[src/rtl/wave_meter.sv]
// wave_meter: measures max/min/peak-to-peak/period of a strobed sample stream; WAVE_METER_AVG_EN adds a window mean
module wave_meter #(
  parameter int DATA_W = 8,
  parameter int CNT_W = 16,
  parameter int WIN = 512,
  parameter int HYST = 4
) (
  input  logic              clock,
  input  logic              rst,
  input  logic              smp_en,
  input  logic [DATA_W-1:0] wave_in,
  input  logic              start,
  output logic              busy,
  output logic              done,
  output logic [DATA_W-1:0] vmax,
  output logic [DATA_W-1:0] vmin,
  output logic [DATA_W-1:0] vpp,
  output logic [CNT_W-1:0]  period,
  output logic              flat,
  output logic              tmo,
  output logic [DATA_W-1:0] avg
);
  typedef enum logic [2:0] {IDLE, AMP, CALC, ARM, RISE1, REARM, RISE2, DONE} state_t;
  localparam int WC_W = $clog2(WIN);
  localparam logic [CNT_W-1:0] TMAX = '1;
  localparam logic [DATA_W-1:0] HY = DATA_W'(HYST);
  localparam logic [DATA_W:0] HY2 = (DATA_W+1)'(2 * HYST);
  state_t state, nxt;
  logic [WC_W-1:0] wcnt;
  logic [CNT_W-1:0] tcnt;
  logic [DATA_W-1:0] cmax, cmin, lo_th, hi_th, dvpp, mid, avg_c;
  logic track, lo_hit, hi_hit, tout, last, flat_c, pub;
  assign dvpp = cmax - cmin;
  assign mid = DATA_W'(({1'b0, cmax} + {1'b0, cmin}) >> 1);
  assign flat_c = {1'b0, dvpp} <= HY2;
  assign track = state inside {ARM, RISE1, REARM, RISE2};
  assign lo_hit = smp_en && wave_in <= lo_th;
  assign hi_hit = smp_en && wave_in >= hi_th;
  assign tout = tcnt == TMAX;
  assign last = smp_en && wcnt == WC_W'(WIN - 1);
  assign pub = nxt == DONE;
`ifdef WAVE_METER_AVG_EN
  localparam int AW = DATA_W + $clog2(WIN);
  logic [AW-1:0] asum;
  assign avg_c = DATA_W'(asum / AW'(WIN));
  // window sample accumulator, cleared while idle
  always_ff @(posedge clock)
    if (rst || state == IDLE) asum <= '0;
    else if (state == AMP && smp_en) asum <= asum + AW'(wave_in);
`else
  assign avg_c = '0;
`endif
  // state register
  always_ff @(posedge clock) state <= rst ? IDLE : nxt;
  // next state; busy/done decoded from the current state
  always_comb begin
    nxt = state;
    busy = !(state == IDLE || state == DONE);
    done = state == DONE;
    case (state)
      IDLE:    nxt = start ? AMP : IDLE;
      AMP:     nxt = last ? CALC : AMP;
      CALC:    nxt = flat_c ? DONE : ARM;
      ARM:     nxt = tout ? DONE : lo_hit ? RISE1 : ARM;
      RISE1:   nxt = tout ? DONE : hi_hit ? REARM : RISE1;
      REARM:   nxt = tout ? DONE : lo_hit ? RISE2 : REARM;
      RISE2:   nxt = (tout || hi_hit) ? DONE : RISE2;
      default: nxt = IDLE;
    endcase
  end
  // window extremes, crossing thresholds and the period/timeout counter
  always_ff @(posedge clock) begin
    if (rst) begin
      wcnt <= '0;
      tcnt <= '0;
      cmax <= '0;
      cmin <= '0;
      lo_th <= '0;
      hi_th <= '0;
    end else begin
      if (state == IDLE) wcnt <= '0;
      if (state == AMP && smp_en) begin
        wcnt <= wcnt + WC_W'(1);
        cmax <= (wcnt == '0 || wave_in > cmax) ? wave_in : cmax;
        cmin <= (wcnt == '0 || wave_in < cmin) ? wave_in : cmin;
      end
      if (state == CALC) begin
        lo_th <= mid - HY;
        hi_th <= mid + HY;
        tcnt <= '0;
      end
      if (track && smp_en) tcnt <= (state == RISE1 && hi_hit) ? '0 : tcnt + CNT_W'(1);
    end
  end
  // results are published only on the way into DONE and held otherwise
  always_ff @(posedge clock) begin
    if (rst) begin
      vmax <= '0;
      vmin <= '0;
      vpp <= '0;
      avg <= '0;
      flat <= 1'b0;
      tmo <= 1'b0;
      period <= '0;
    end else if (pub) begin
      vmax <= cmax;
      vmin <= cmin;
      vpp <= dvpp;
      avg <= avg_c;
      flat <= state == CALC;
      tmo <= state != CALC && tout;
      period <= state == CALC ? '0 : tout ? TMAX : tcnt + CNT_W'(1);
    end
  end
endmodule
[config.mk]
export PLATFORM = asap7
export DESIGN_NAME = wave_meter
export DESIGN_NICKNAME = d
export VERILOG_FILES = /design/src/rtl/wave_meter.sv
export SDC_FILE = /design/constraint.sdc
export NUM_CORES = 1
export LEC_CHECK = 0
export BUFFER_PORTS_ARGS = -buffer_cell BUFx4_ASAP7_75t_R
export CORE_MARGIN = 2
export CORE_UTILIZATION = 45
export CORNER = WC
export DETAILED_ROUTE_END_ITERATION = 10
export PLACE_DENSITY = 0.65
export SYNTH_ARGS = -nofsm -noshare
export SYNTH_HDL_FRONTEND = slang
export SYNTH_SLANG_ARGS = --single-unit
[constraint.sdc]
# times in ps, capacitances in fF
create_clock -name clock -period 2410 [get_ports clock]
set_clock_uncertainty 15 [all_clocks]
set_input_delay 482 -clock clock [delete_from_list [all_inputs] [get_ports clock]]
set_output_delay 482 -clock clock [all_outputs]
set_load 0.5 [all_outputs]
# Yosys cells after proc, flatten, opt, wreduce, memory -nomap -nowiden
# Cells that the tools add are included.
[op_classes]
muxes = 18
magnitude_cmp = 5
add_sub_neg = 6
reduce_logical = 19
n_eq_ne = 11
[op_table]
columns = ["operator", "count"]
rows = [
  ["16-bit 2-to-1 mux", 5],
  ["3-bit case mux with 7 select lines", 1],
  ["9-bit 2-to-1 mux", 2],
  ["16-bit by 1-bit adder with 16-bit output, second input constant", 1],
  ["16-bit == test, second input constant", 1],
  ["3-bit == test, second input constant", 5],
  ["8-bit by 8-bit adder with 9-bit output", 1],
  ["9-bit by 1-bit adder with 9-bit output, second input constant", 1],
  ["9-bit == test, second input constant", 1],
  ["9-bit logical NOT", 1],
  ["3-bit 2-to-1 mux", 3],
  ["8-bit by 3-bit adder with 8-bit output, second input constant", 1],
  ["8-bit greater-or-equal comparator", 1],
  ["8-bit greater-than comparator", 1],
  ["8-bit by 4-bit less-or-equal comparator with 1-bit output, second input constant", 1],
  ["8-bit less-or-equal comparator", 1],
  ["8-bit less-than comparator", 1],
  ["2-bit 2-to-1 mux", 4],
  ["8-bit by 3-bit subtractor with 8-bit output, second input constant", 1],
  ["8-bit subtractor", 1],
  ["1-bit logical AND", 7],
  ["3-bit by 2-bit == test with 1-bit output, second input constant", 2],
  ["1-bit logical OR", 4],
  ["2-bit AND reduction", 2],
  ["7 further kinds", 10],
]
[totals]
wordCells = 72
ff_bits = 102
in_bits = 12

# Depth between registers and ports, before layout
# Gate-level depths: netlist of run 1.
[logic_depth]
depth_word = 6
depth_mapped = 17
ltp_nobuf = 14

# Worst setup path before layout of run 1
# OpenSTA, ideal clock, no wires.
[synth_path]
path_type = "input to register"
from = "input port wave_in[4]"
to = "register vmax[5]"
slack_ps = 1384.2
cell_stages = 12
arrival_time_ps = 983.5
required_time_ps = 2367.7
setup_time_ps = 27.3
cell_sequence = "BUFx2 -> XOR2x2 -> AND5x1 -> AND4x1 -> AO21x1 -> AND5x1 -> OR3x1 -> BUFx3 -> BUFx2 -> OR3x1 -> OA211x2 -> BUFx3"
[synth_via]
elab_chain_cells = 6
elab_cells_between_ends = 14
cone_classes = "2 x order compare; 1 x eq/ne; 8 x mux; 3 x reduce/logical"
[synth_rtl]
columns = ["item", "line_no", "rtl"]
rows = [
  ["start, declared", "11", "input logic [DATA_W-1:0] wave_in,"],
  ["8-bit less-or-equal comparator or 8-bit greater-or-equal comparator (tied branches)", "37, 38", ""],
  ["1-bit logical AND, on equally long branches", "37, 38", ""],
  ["2-bit 2-to-1 mux (tied with other cells) (2 in series)", "66", "REARM: nxt = tout ? DONE : lo_hit ? RISE2 : REARM;"],
  ["3-bit case mux with 7 select lines *", "60", "case (state)"],
  ["3-bit == test *", "41", "assign pub = nxt == DONE;"],
  ["end signal, assigned", "106", "vmax <= cmax;"],
  ["end, declared", "15", "output logic [DATA_W-1:0] vmax,"],
]
# Mark *: on every way between the ends. The rest lies on a longest branch, timed or not.
# A chain may end at the register's enable or synchronous reset.

# Worst setup path after layout of run 1
[layout_path]
from = "input port wave_in[7]"
to = "register vmax[4]"
# The elaborated chain is that of the path after synthesis.

==> run metrics, run 1 <==
Worst setup startpoint=wave_in[7]; Final period util=46.98%; Final setup violation count=0; Yosys reg bits=99; maximum number of pins on one net before global-route repair=46; Max-slew headroom=25.92%; global-route wire length before repair=2.898 mm; Most used DFF post-synth=DFFHQNx1; vias in the first global route=5794; CTS Sinks=99; largest cells by area after synthesis=DFFHQNx1 (32%), OA211x2 (8.7%), BUFx2 (6.5%); M4 routed WL=146 microns; H-tree depth=3; max cap viols=0; sequential power share=53.2%; Vias/cell=7.511; post-synth top area share=31.66%; area grow syn2layout=3.070%; fill count=1026; wl on M2=794 microns; fmax=0.8832 GHz; total die area=332.4 sq um; Arr. time, crit path=1208 ps; Setup Fix Bufs, Post-CTS=0; Max clock buf depth=2; Leak=1.317 uW; 1st-pass router iterations=4; Detail Route Antenna Nets=0; clk root buf=BUFx4; Worst Tran Pin Value=237.1 ps; Critical Path Sink Type=register; cts bufs inserted=9; P_int=53.25 uW; Die Span Y=18.23 microns; Initial Util=45.90%; setup tns final=0 ps; Worst Path Required=2486 ps; slowest stage cell on the critical path=BUFx2; yosys warns=1; RSZ-0062 raised after global routing=false; Die W=18.23 microns; Core Box Area=198.6 sq um; min cycle time layout=1132 ps; grt ovf=0; clock network fraction of total power=29.3%; Clock Pin Slew Worst Setup and Hold Paths=46 ps; Ports=64; Top Metal Used=M5; maximum VDD drop=0.2579 mV; hold wc startpoint=lo_th[4]; M3 Wirelength=848 microns; Post-Syn Area=91.17 sq um; Sw Ratio=27.27%; leading area contributor after synthesis=DFFHQNx1; status=finished, final reports clean; synthesized area per cell=0.1230 sq um; WL/cell=2.227 microns; Power per Cell Area=798.4 mW/mm^2; combinational share of power=17.5%; drt total wl=1.835 mm; Initial DRC Count=171; Worst setup SP type=input pin; commonest non-fill, non-tap cells in the layout=DFFHQNx1 (99), INVx1 (90), OA211x2 (68); commonest non-fill, non-tap cell in the layout=DFFHQNx1; Crit path largest cell delay=116 ps; detailed placement HPWL=1.348 mm; NumNets Final=734; fin util=47.31%; crit path cell chain=BUFx4 > XOR2x2 > AND5x1 > AND4x1 > AO21x1 > AND5x1 > OR3x1 > BUFx2 > NOR2x1 > BUFx2 > OA211x2; P_sw=20.46 uW; asr flop ratio synth=0%; gpl congestion=0.5529; post-synth cell types=39; layout cell share with drive strength beyond 1=38.33%; CTS tree=built; Via Count=6189; Critical R2R Launch=cmin[1]; # diodes=0; critical path class=in -> reg; Tot GR Track Use=6.668%; Std-Cell Rows=52; Final Max Slew Viols=0; # DRC=0; Final Hold Fails=0; worst-path fanout max=45; Synth Instances=741; post_cts resized=0; clock latency on the worst-skew pair=97 ps; PortBufs=55; Worst Hold Class=reg -> reg; CTS Hold Bufs=0; sequential fraction of the synthesis area=31.66%
layout make-up:
| class | count | area (sq um) | share of cell area, % |
|---|---|---|---|
| inverters | 91 | 3.995 | 4.251 |
| flip-flops and latches | 99 | 28.87 | 30.72 |
| well taps | 104 | 3.033 | 3.227 |
| multi-input cells | 447 | 49.92 | 53.13 |
| repair buffers | 59 | 5.905 | 6.284 |
| clock inverters | 4 | 0.5832 | 0.6206 |
| clock buffers | 12 | 1.312 | 1.396 |
| tie cells | 8 | 0.3499 | 0.3724 |
power by group through the flow:
stage	combinational (uW)	sequential [uW]	clock, uW
after detailed placement	13.1	41.6	0
after global routing	13.8	40.0	23.2
final	13.1	39.9	22.0
after global placement	13.0	41.6	0
after floorplan	12.6	41.2	0
after CTS	13.1	39.9	22.2
cells in the mapped netlist, types with 9 or more instances:
library cell / n
AND2x2: 27
AND3x1: 12
AO21x1: 58
AO221x1: 9
AOI21x1: 18
BUFx2: 81
BUFx3: 17
DFFHQNx1: 99
INVx1: 91
MAJx2: 15
NAND2x1: 31
NOR2x1: 18
OA211x2: 68
OA21x2: 26
OAI21x1: 12
OAI22x1: 9
OR2x2: 19
OR3x1: 37
XNOR2x2: 27
XOR2x2: 9
cells by family (layout without fill, tap and decap cells):
group | after synthesis | count (layout) | share of synthesized area, %
buffers and inverters | 194 | 166 | 13.53
AND/OR/NAND/NOR | 166 | 166 | 16.50
AO/OA/AOI/OAI | 223 | 223 | 28.19
XOR/XNOR | 36 | 36 | 6.333
other | 1 | 8 | 0.04798
flip-flops | 99 | 99 | 31.66
adder cells (fa/ha/maj) | 22 | 22 | 3.726
through the flow:
step           instance area (sq um)  cells  hold WS [ps]  total power, uW  setup slack, ps
6_report                       93.97    824         79.81            75.02             1278
5_1_grt                        93.97    824         85.89            76.97             1252
4_1_cts                        93.97    824         80.60            75.19             1286
3_5_place_dp                   92.07    808         79.22            54.68             1181
3_3_place_gp                   92.07    808         78.91            54.59             1185
2_1_floorplan                  91.47    748         74.77            53.79             1384
worst paths after layout:
check | endpoint | slack [ps] | depth (start not counted)
worst max register to register | vmax[4] | 1408 | 14
worst min-delay path | lo_th[4] | 80 | 1
worst max-delay path | vmax[4] | 1278 | 11
worst min register to register | lo_th[4] | 80 | 1
worst max-delay path, delay by kind of cell:
kind | cells | cell delay (ps)
and+or+nand+nor | 5 | 261
xor gates and xnor gates | 1 | 57
buffers and inverters | 3 | 267
AOI/OAI and AO/OA | 2 | 127
state kept, by name, indices dropped and copies added, names as in the netlist:
name and cells:
period 16, tcnt 16, wcnt 9, cmax 8
cmin 8, lo_th 8, vmax 8, vmin 8
vpp 8, hi_th 5, state 3, flat 1
tmo 1
per-layer routing:
layer	up-vias	track usage (%)
M7	-	0
M2	3435	16.47
M1	2414	-
M3	299	12.73
M5	0	1.751
M4	41	1.523
M6	0	0
Note: power is estimated with default switching activity, not from simulation.
==> run 2, diff against run 1 <==
Settings changed: PLACE_DENSITY 0.65 to 0.67.
Clock period 2410 ps to 951 ps, I/O delays scaled along.
==> run 2 against run 1 <==
- utilization is 0.65 points higher
- non-clock buffer count is 1 higher
- flip-flop and latch count unchanged
- global-route usage fell by 0.21 points
- largest cell class unchanged
==> run metrics, run 2 (synthesis gave the netlist of run 1 again) <==
Tot GR Track Use=6.462% (was 6.668%); commonest non-fill, non-tap cells in the layout=DFFHQNx1 (99), INVx1 (90), OA211x2 (68) (unchanged); Initial DRC Count=136 (was 171); Worst Hold Class=reg -> reg (unchanged); Critical Path Sink Type=register (unchanged); 1st-pass router iterations=4 (unchanged); cts bufs inserted=9 (unchanged); Worst setup SP type=register (was input pin); R2R cell count=14 (unchanged); grt ovf=0 (unchanged); critical path class=reg -> reg (was in -> reg); Core Box Area=198.6 sq um (unchanged); Final Hold Fails=0 (unchanged); hold slack=79.78 ps (was 79.81 ps); Setup Fix Bufs, Post-CTS=0 (unchanged); H-tree depth=3 (unchanged); global-route wire length before repair=2.842 mm (was 2.898 mm); Vias/cell=7.468 (was 7.511); Arr. time, crit path=955 ps (was 1208 ps); hold wc startpoint=flat (was lo_th[4]); post_cts resized=0 (unchanged); Worst R2R End=vmax[6] (was vmax[4]); CTS tree=built (unchanged); min cycle time layout=894.8 ps; Die Span Y=18.23 microns (unchanged); crit path cell chain=INVx1 > FAx1 > INVx1 > FAx1 > FAx1 > XNOR2x2 > XNOR2x2 > OA211x2 > INVx1 > OR5x1 > AO22x2 > NOR2x1 > BUFx5 > OA211x2 (was BUFx4 > XOR2x2 > AND5x1 > AND4x1 > AO21x1 > AND5x1 > OR3x1 > BUFx2 > NOR2x1 > BUFx2 > OA211x2); post-placement cell area=92.25 sq um (was 92.07 sq um); Worst Tran Pin Value=213.4 ps (was 237.1 ps); max cap viols=0 (unchanged); layout cell share with drive strength beyond 1=38.42% (was 38.33%); commonest non-fill, non-tap cell in the layout=DFFHQNx1 (unchanged); Die W=18.23 microns (unchanged); Max clock buf depth=2 (unchanged); final std cells w/o fill=825 (was 824); worst hold path depth=3 (was 1); gpl congestion=0.5585 (was 0.5529); detailed placement HPWL=1.329 mm (was 1.348 mm); vias in the first global route=5692 (was 5794); Leak=1.341 uW (was 1.317 uW); Via Count=6161 (was 6189); Hold Path End=flat (was lo_th[4]); Final setup violation count=0 (unchanged); flop2flop setup slack=56 ps (was 1408 ps); drt total wl=1.774 mm (was 1.835 mm); # diodes=0 (unchanged); area grow syn2layout=4.478% (was 3.070%); Std-Cell Rows=52 (unchanged); Clock Pin Slew Worst Setup and Hold Paths=51 ps (was 46 ps); maximum VDD drop=0.6599 mV (was 0.2579 mV); total die area=332.4 sq um (unchanged); fmax=1.118 GHz; biggest regs=period (16), tcnt (16), wcnt (9) (unchanged); # DRC=0 (unchanged); Final Max Slew Viols=0 (unchanged); Worst Path Required=1012 ps (was 2486 ps); setup tns final=0 ps (unchanged); Critical R2R Launch=cmin[1] (unchanged); Final period util=94.09%; Placed Cells=809 (was 808); Detail Route Antenna Nets=0 (unchanged); CTS Hold Bufs=0 (unchanged); maximum number of pins on one net before global-route repair=49 (was 46); WL/cell=2.150 microns (was 2.227 microns); slowest stage cell on the critical path=DFFHQNx1 (was BUFx2); Design Area, Final=95.25 sq um (was 93.97 sq um); PortBufs=55 (unchanged); NumNets Final=735 (was 734); status=finished, final reports clean (unchanged); Max-slew headroom=33.31% (was 25.92%); Ports=64 (unchanged); Initial Util=45.90% (unchanged); clock latency on the worst-skew pair=99 ps (was 97 ps); RSZ-0062 raised after global routing=false (unchanged); Crit path largest cell delay=113 ps (was 116 ps); Power per Cell Area=2138 mW/mm^2 (was 798.4 mW/mm^2); worst-path fanout max=40 (was 45); clk root buf=BUFx4 (unchanged); CTS Sinks=99 (unchanged)
==> run 2: per-stage QoR <==
stage | setup slack [ps] | util [%] | power (uW)
after floorplan | 131.7 | - | 134.3
after global placement | 85.04 | 46.44 | 136.4
after detailed placement | 66.48 | 46.44 | 136.6
after CTS | 57.91 | 47.95 | 204.3
after global routing | 22.04 | 47.95 | 208.8
final | 56.16 | 47.95 | 203.7
==> run 2: final cells by class <==
type                            instances  area, sq um
Tap cell                              104        3.033
Multi-Input combinational cell        447        49.92
Sequential cell                        99        28.87
Clock buffer                           12        1.910
Clock inverter                          4        1.094
Tie cell                                8       0.3499
Fill cell                            1012        103.4
Timing Repair Buffer                   60        6.080
Inverter                               91        3.995
==> run 2: power breakdown <==
group,switching (uW),internal (uW)
sequential,2.44,98.0
clock,36.9,34.4
combinational,14.9,15.8
total,54.2,148
==> run 2: worst max path at each step <==
stage          endpoint  slack, ps  cells past startpoint    start
6_report        vmax[6]         56                     14  cmin[1]
5_1_grt         vmin[4]         22                     14  cmin[1]
4_1_cts         vmin[6]         58                     14  cmin[1]
3_5_place_dp     vpp[2]         66                     14  cmin[1]
3_3_place_gp     vpp[2]         85                     14  cmin[1]
2_1_floorplan   vmax[0]        132                     16  cmin[1]
==> run 2: worst max-delay path, delay by kind of cell (launching register included) <==
kind / cells / cell delay [ps]
AO/OA/AOI/OAI: 3 / 184
XOR/XNOR: 2 / 115
adder cells (fa/ha/maj): 3 / 148
buffers and inverters: 4 / 165
flip-flops: 1 / 113
AND/OR/NAND/NOR: 2 / 113
==> run 2: per-layer routing <==
| metal | track usage (%) | routed length (microns) | part of all wire, % |
|---|---|---|---|
| M2 | 15.56 | 744 | 42 |
| M3 | 12.71 | 842 | 47 |
| M7 | 0 | 0 | 0 |
| M4 | 1.392 | 143 | 8.1 |
| M6 | 0 | 0 | 0 |
| M5 | 1.751 | 44 | 2.5 |
==> run 3, diff against run 2 <==
Settings changed: PLACE_DENSITY 0.67 to 0.65.
Clock period 951 ps to 1140 ps, I/O delays scaled along.
==> run 3 against run 2 <==
- utilization down 0.60 points
- combinational power down 16%
- fmax down 6.9%
==> run metrics, run 3 (synthesis gave the netlist of run 1 again) <==
status=finished, final reports clean (unchanged); Design Area, Final=94.06 sq um (was 95.25 sq um); Sw Ratio=26.77% (was 26.62%); Via Count=6233 (was 6161); Core Box Area=198.6 sq um (unchanged); Detail Route Antenna Nets=0 (unchanged); setup tns final=0 ps (unchanged); commonest non-fill, non-tap cell in the layout=DFFHQNx1 (unchanged); commonest non-fill, non-tap cells in the layout=DFFHQNx1 (99), INVx1 (90), OA211x2 (68) (unchanged); Tot GR Track Use=6.522% (was 6.462%); H-tree depth=3 (unchanged); grt ovf=0 (unchanged); Max-slew headroom=25.42% (was 33.31%); post-place setup slack=183.7 ps (was 66.48 ps); Die Span Y=18.23 microns (unchanged); Max clock buf depth=2 (unchanged); P_int=116.5 uW (was 148.1 uW); grt M4 use=1.499% (was 1.392%); Initial DRC Count=161 (was 136); combinational share of power=16.6% (was 15.6%); Final Max Slew Viols=0 (unchanged); fin util=47.35% (was 47.95%); Worst Hold Class=reg -> reg (unchanged); vias in the first global route=5607 (was 5692); # diodes=0 (unchanged); clock network fraction of total power=31.1% (was 35.0%); Vias/cell=7.555 (was 7.468); global routing usage on M2=15.99% (was 15.56%); Final WS setup=179.1 ps (was 56.16 ps); Final setup violation count=0 (unchanged); total die area=332.4 sq um (unchanged); Ports=64 (unchanged); CTS Hold Bufs=0 (unchanged); Power per Cell Area=1710 mW/mm^2 (was 2138 mW/mm^2); Initial Util=45.90% (unchanged); Arr. time, crit path=1023 ps (was 955 ps); # DRC=0 (unchanged); WL/cell=2.198 microns (was 2.150 microns); CTS Sinks=99 (unchanged); clk root buf=BUFx4 (unchanged); sequential power share=52.3% (was 49.4%); global-route wire length before repair=2.838 mm (was 2.842 mm); layout cell share with drive strength beyond 1=38.42% (unchanged); critical path class=reg -> reg (unchanged); busiest grt layer=M2 (unchanged); area grow syn2layout=3.166% (was 4.478%); max cap viols=0 (unchanged); Worst Tran Pin Value=238.6 ps (was 213.4 ps); min cycle time layout=960.9 ps (was 894.8 ps); PortBufs=55 (unchanged); hold slack=80.01 ps (was 79.78 ps); gpl congestion=0.5587 (was 0.5585); post-placement cell area=92.15 sq um (was 92.25 sq um); detailed placement HPWL=1.329 mm (about the same); clock latency on the worst-skew pair=99 ps (about the same); Std-Cell Rows=52 (unchanged); maximum VDD drop=0.4811 mV (was 0.6599 mV); GR Layer Usage M3=12.40% (was 12.71%); worst-path fanout max=44 (was 40); biggest regs=period (16), tcnt (16), wcnt (9) (unchanged); Worst setup SP type=register (unchanged); Final period util=84.29% (was 94.09%); cts bufs inserted=9 (unchanged); NumNets Final=735 (unchanged); drt total wl=1.813 mm (was 1.774 mm); Setup Fix Bufs, Post-CTS=0 (unchanged); Clock Pin Slew Worst Setup and Hold Paths=47 ps (was 51 ps); post_cts resized=0 (unchanged); 1st-pass router iterations=4 (unchanged); P_sw=43.05 uW (was 54.22 uW); Critical Path Sink Type=register (unchanged); Die W=18.23 microns (unchanged); CTS tree=built (unchanged); maximum number of pins on one net before global-route repair=53 (was 49); Worst Path Required=1202 ps (was 1012 ps); Leak=1.324 uW (was 1.341 uW); fmax=1.041 GHz (was 1.118 GHz); RSZ-0062 raised after global routing=false (unchanged); Final Hold Fails=0 (unchanged)
-- run 3: changes by cell type in the layout (fill, tap and decap cells not counted), sizes merged --
cell / before / now
INV: 92 / 95
CKINVDC: 3 / 0
-- run 3: final cells by class --
| cell class | instances | area [sq um] |
|---|---|---|
| clock buffer | 12 | 1.545 |
| inverter | 91 | 3.995 |
| tie | 8 | 0.3499 |
| fill | 1011 | 104.6 |
| tap | 104 | 3.033 |
| sequential | 99 | 28.87 |
| clock inverter | 4 | 0.3645 |
| timing repair buffer | 60 | 5.978 |
| multi-input combinational | 447 | 49.92 |
-- run 3: worst max-delay path: stages, from the launching register on --
cell	delay, ps
DFFHQNx1	109
INVx1	58
FAx1	46
INVx1	29
FAx1	43
FAx1	62
XNOR2x2	68
XNOR2x2	46
OA211x2	40
INVx1	12
OR5x1	89
AO22x2	122
NOR2x1	37
BUFx2	88
OA211x2	64
-- run 3: stage by stage --
stage / instances / total power (uW)
floorplan: 748 / 112.3
global route: 825 / 165.4
finish: 825 / 160.8
detailed placement: 809 / 114.2
CTS: 825 / 161.6
global placement: 809 / 114.0
-- run 3: final timing paths --
kind               to  startpoint  depth (start not counted)  slack [ps]
max           vmax[0]     cmin[1]                         14         179
min          lo_th[4]    lo_th[4]                          1          80
max reg2reg   vmax[0]     cmin[1]                         14         179
min reg2reg  lo_th[4]    lo_th[4]                          1          80
-- run 3: routing by layer --
metal	vias up	wire, microns
M7	-	0
M6	0	0
M3	287	847
M1	2416	-
M2	3486	779
M5	0	51
M4	44	134
-- run 3: power by group through the flow --
stage          Clock (uW)  Combinational, uW  Sequential, uW
6_report             50.1               26.7            84.0
5_1_grt              53.1               28.1            84.2
4_1_cts              50.9               26.7            84.0
3_5_place_dp            0               26.6            87.6
3_3_place_gp            0               26.4            87.6
2_1_floorplan           0               25.5            86.8
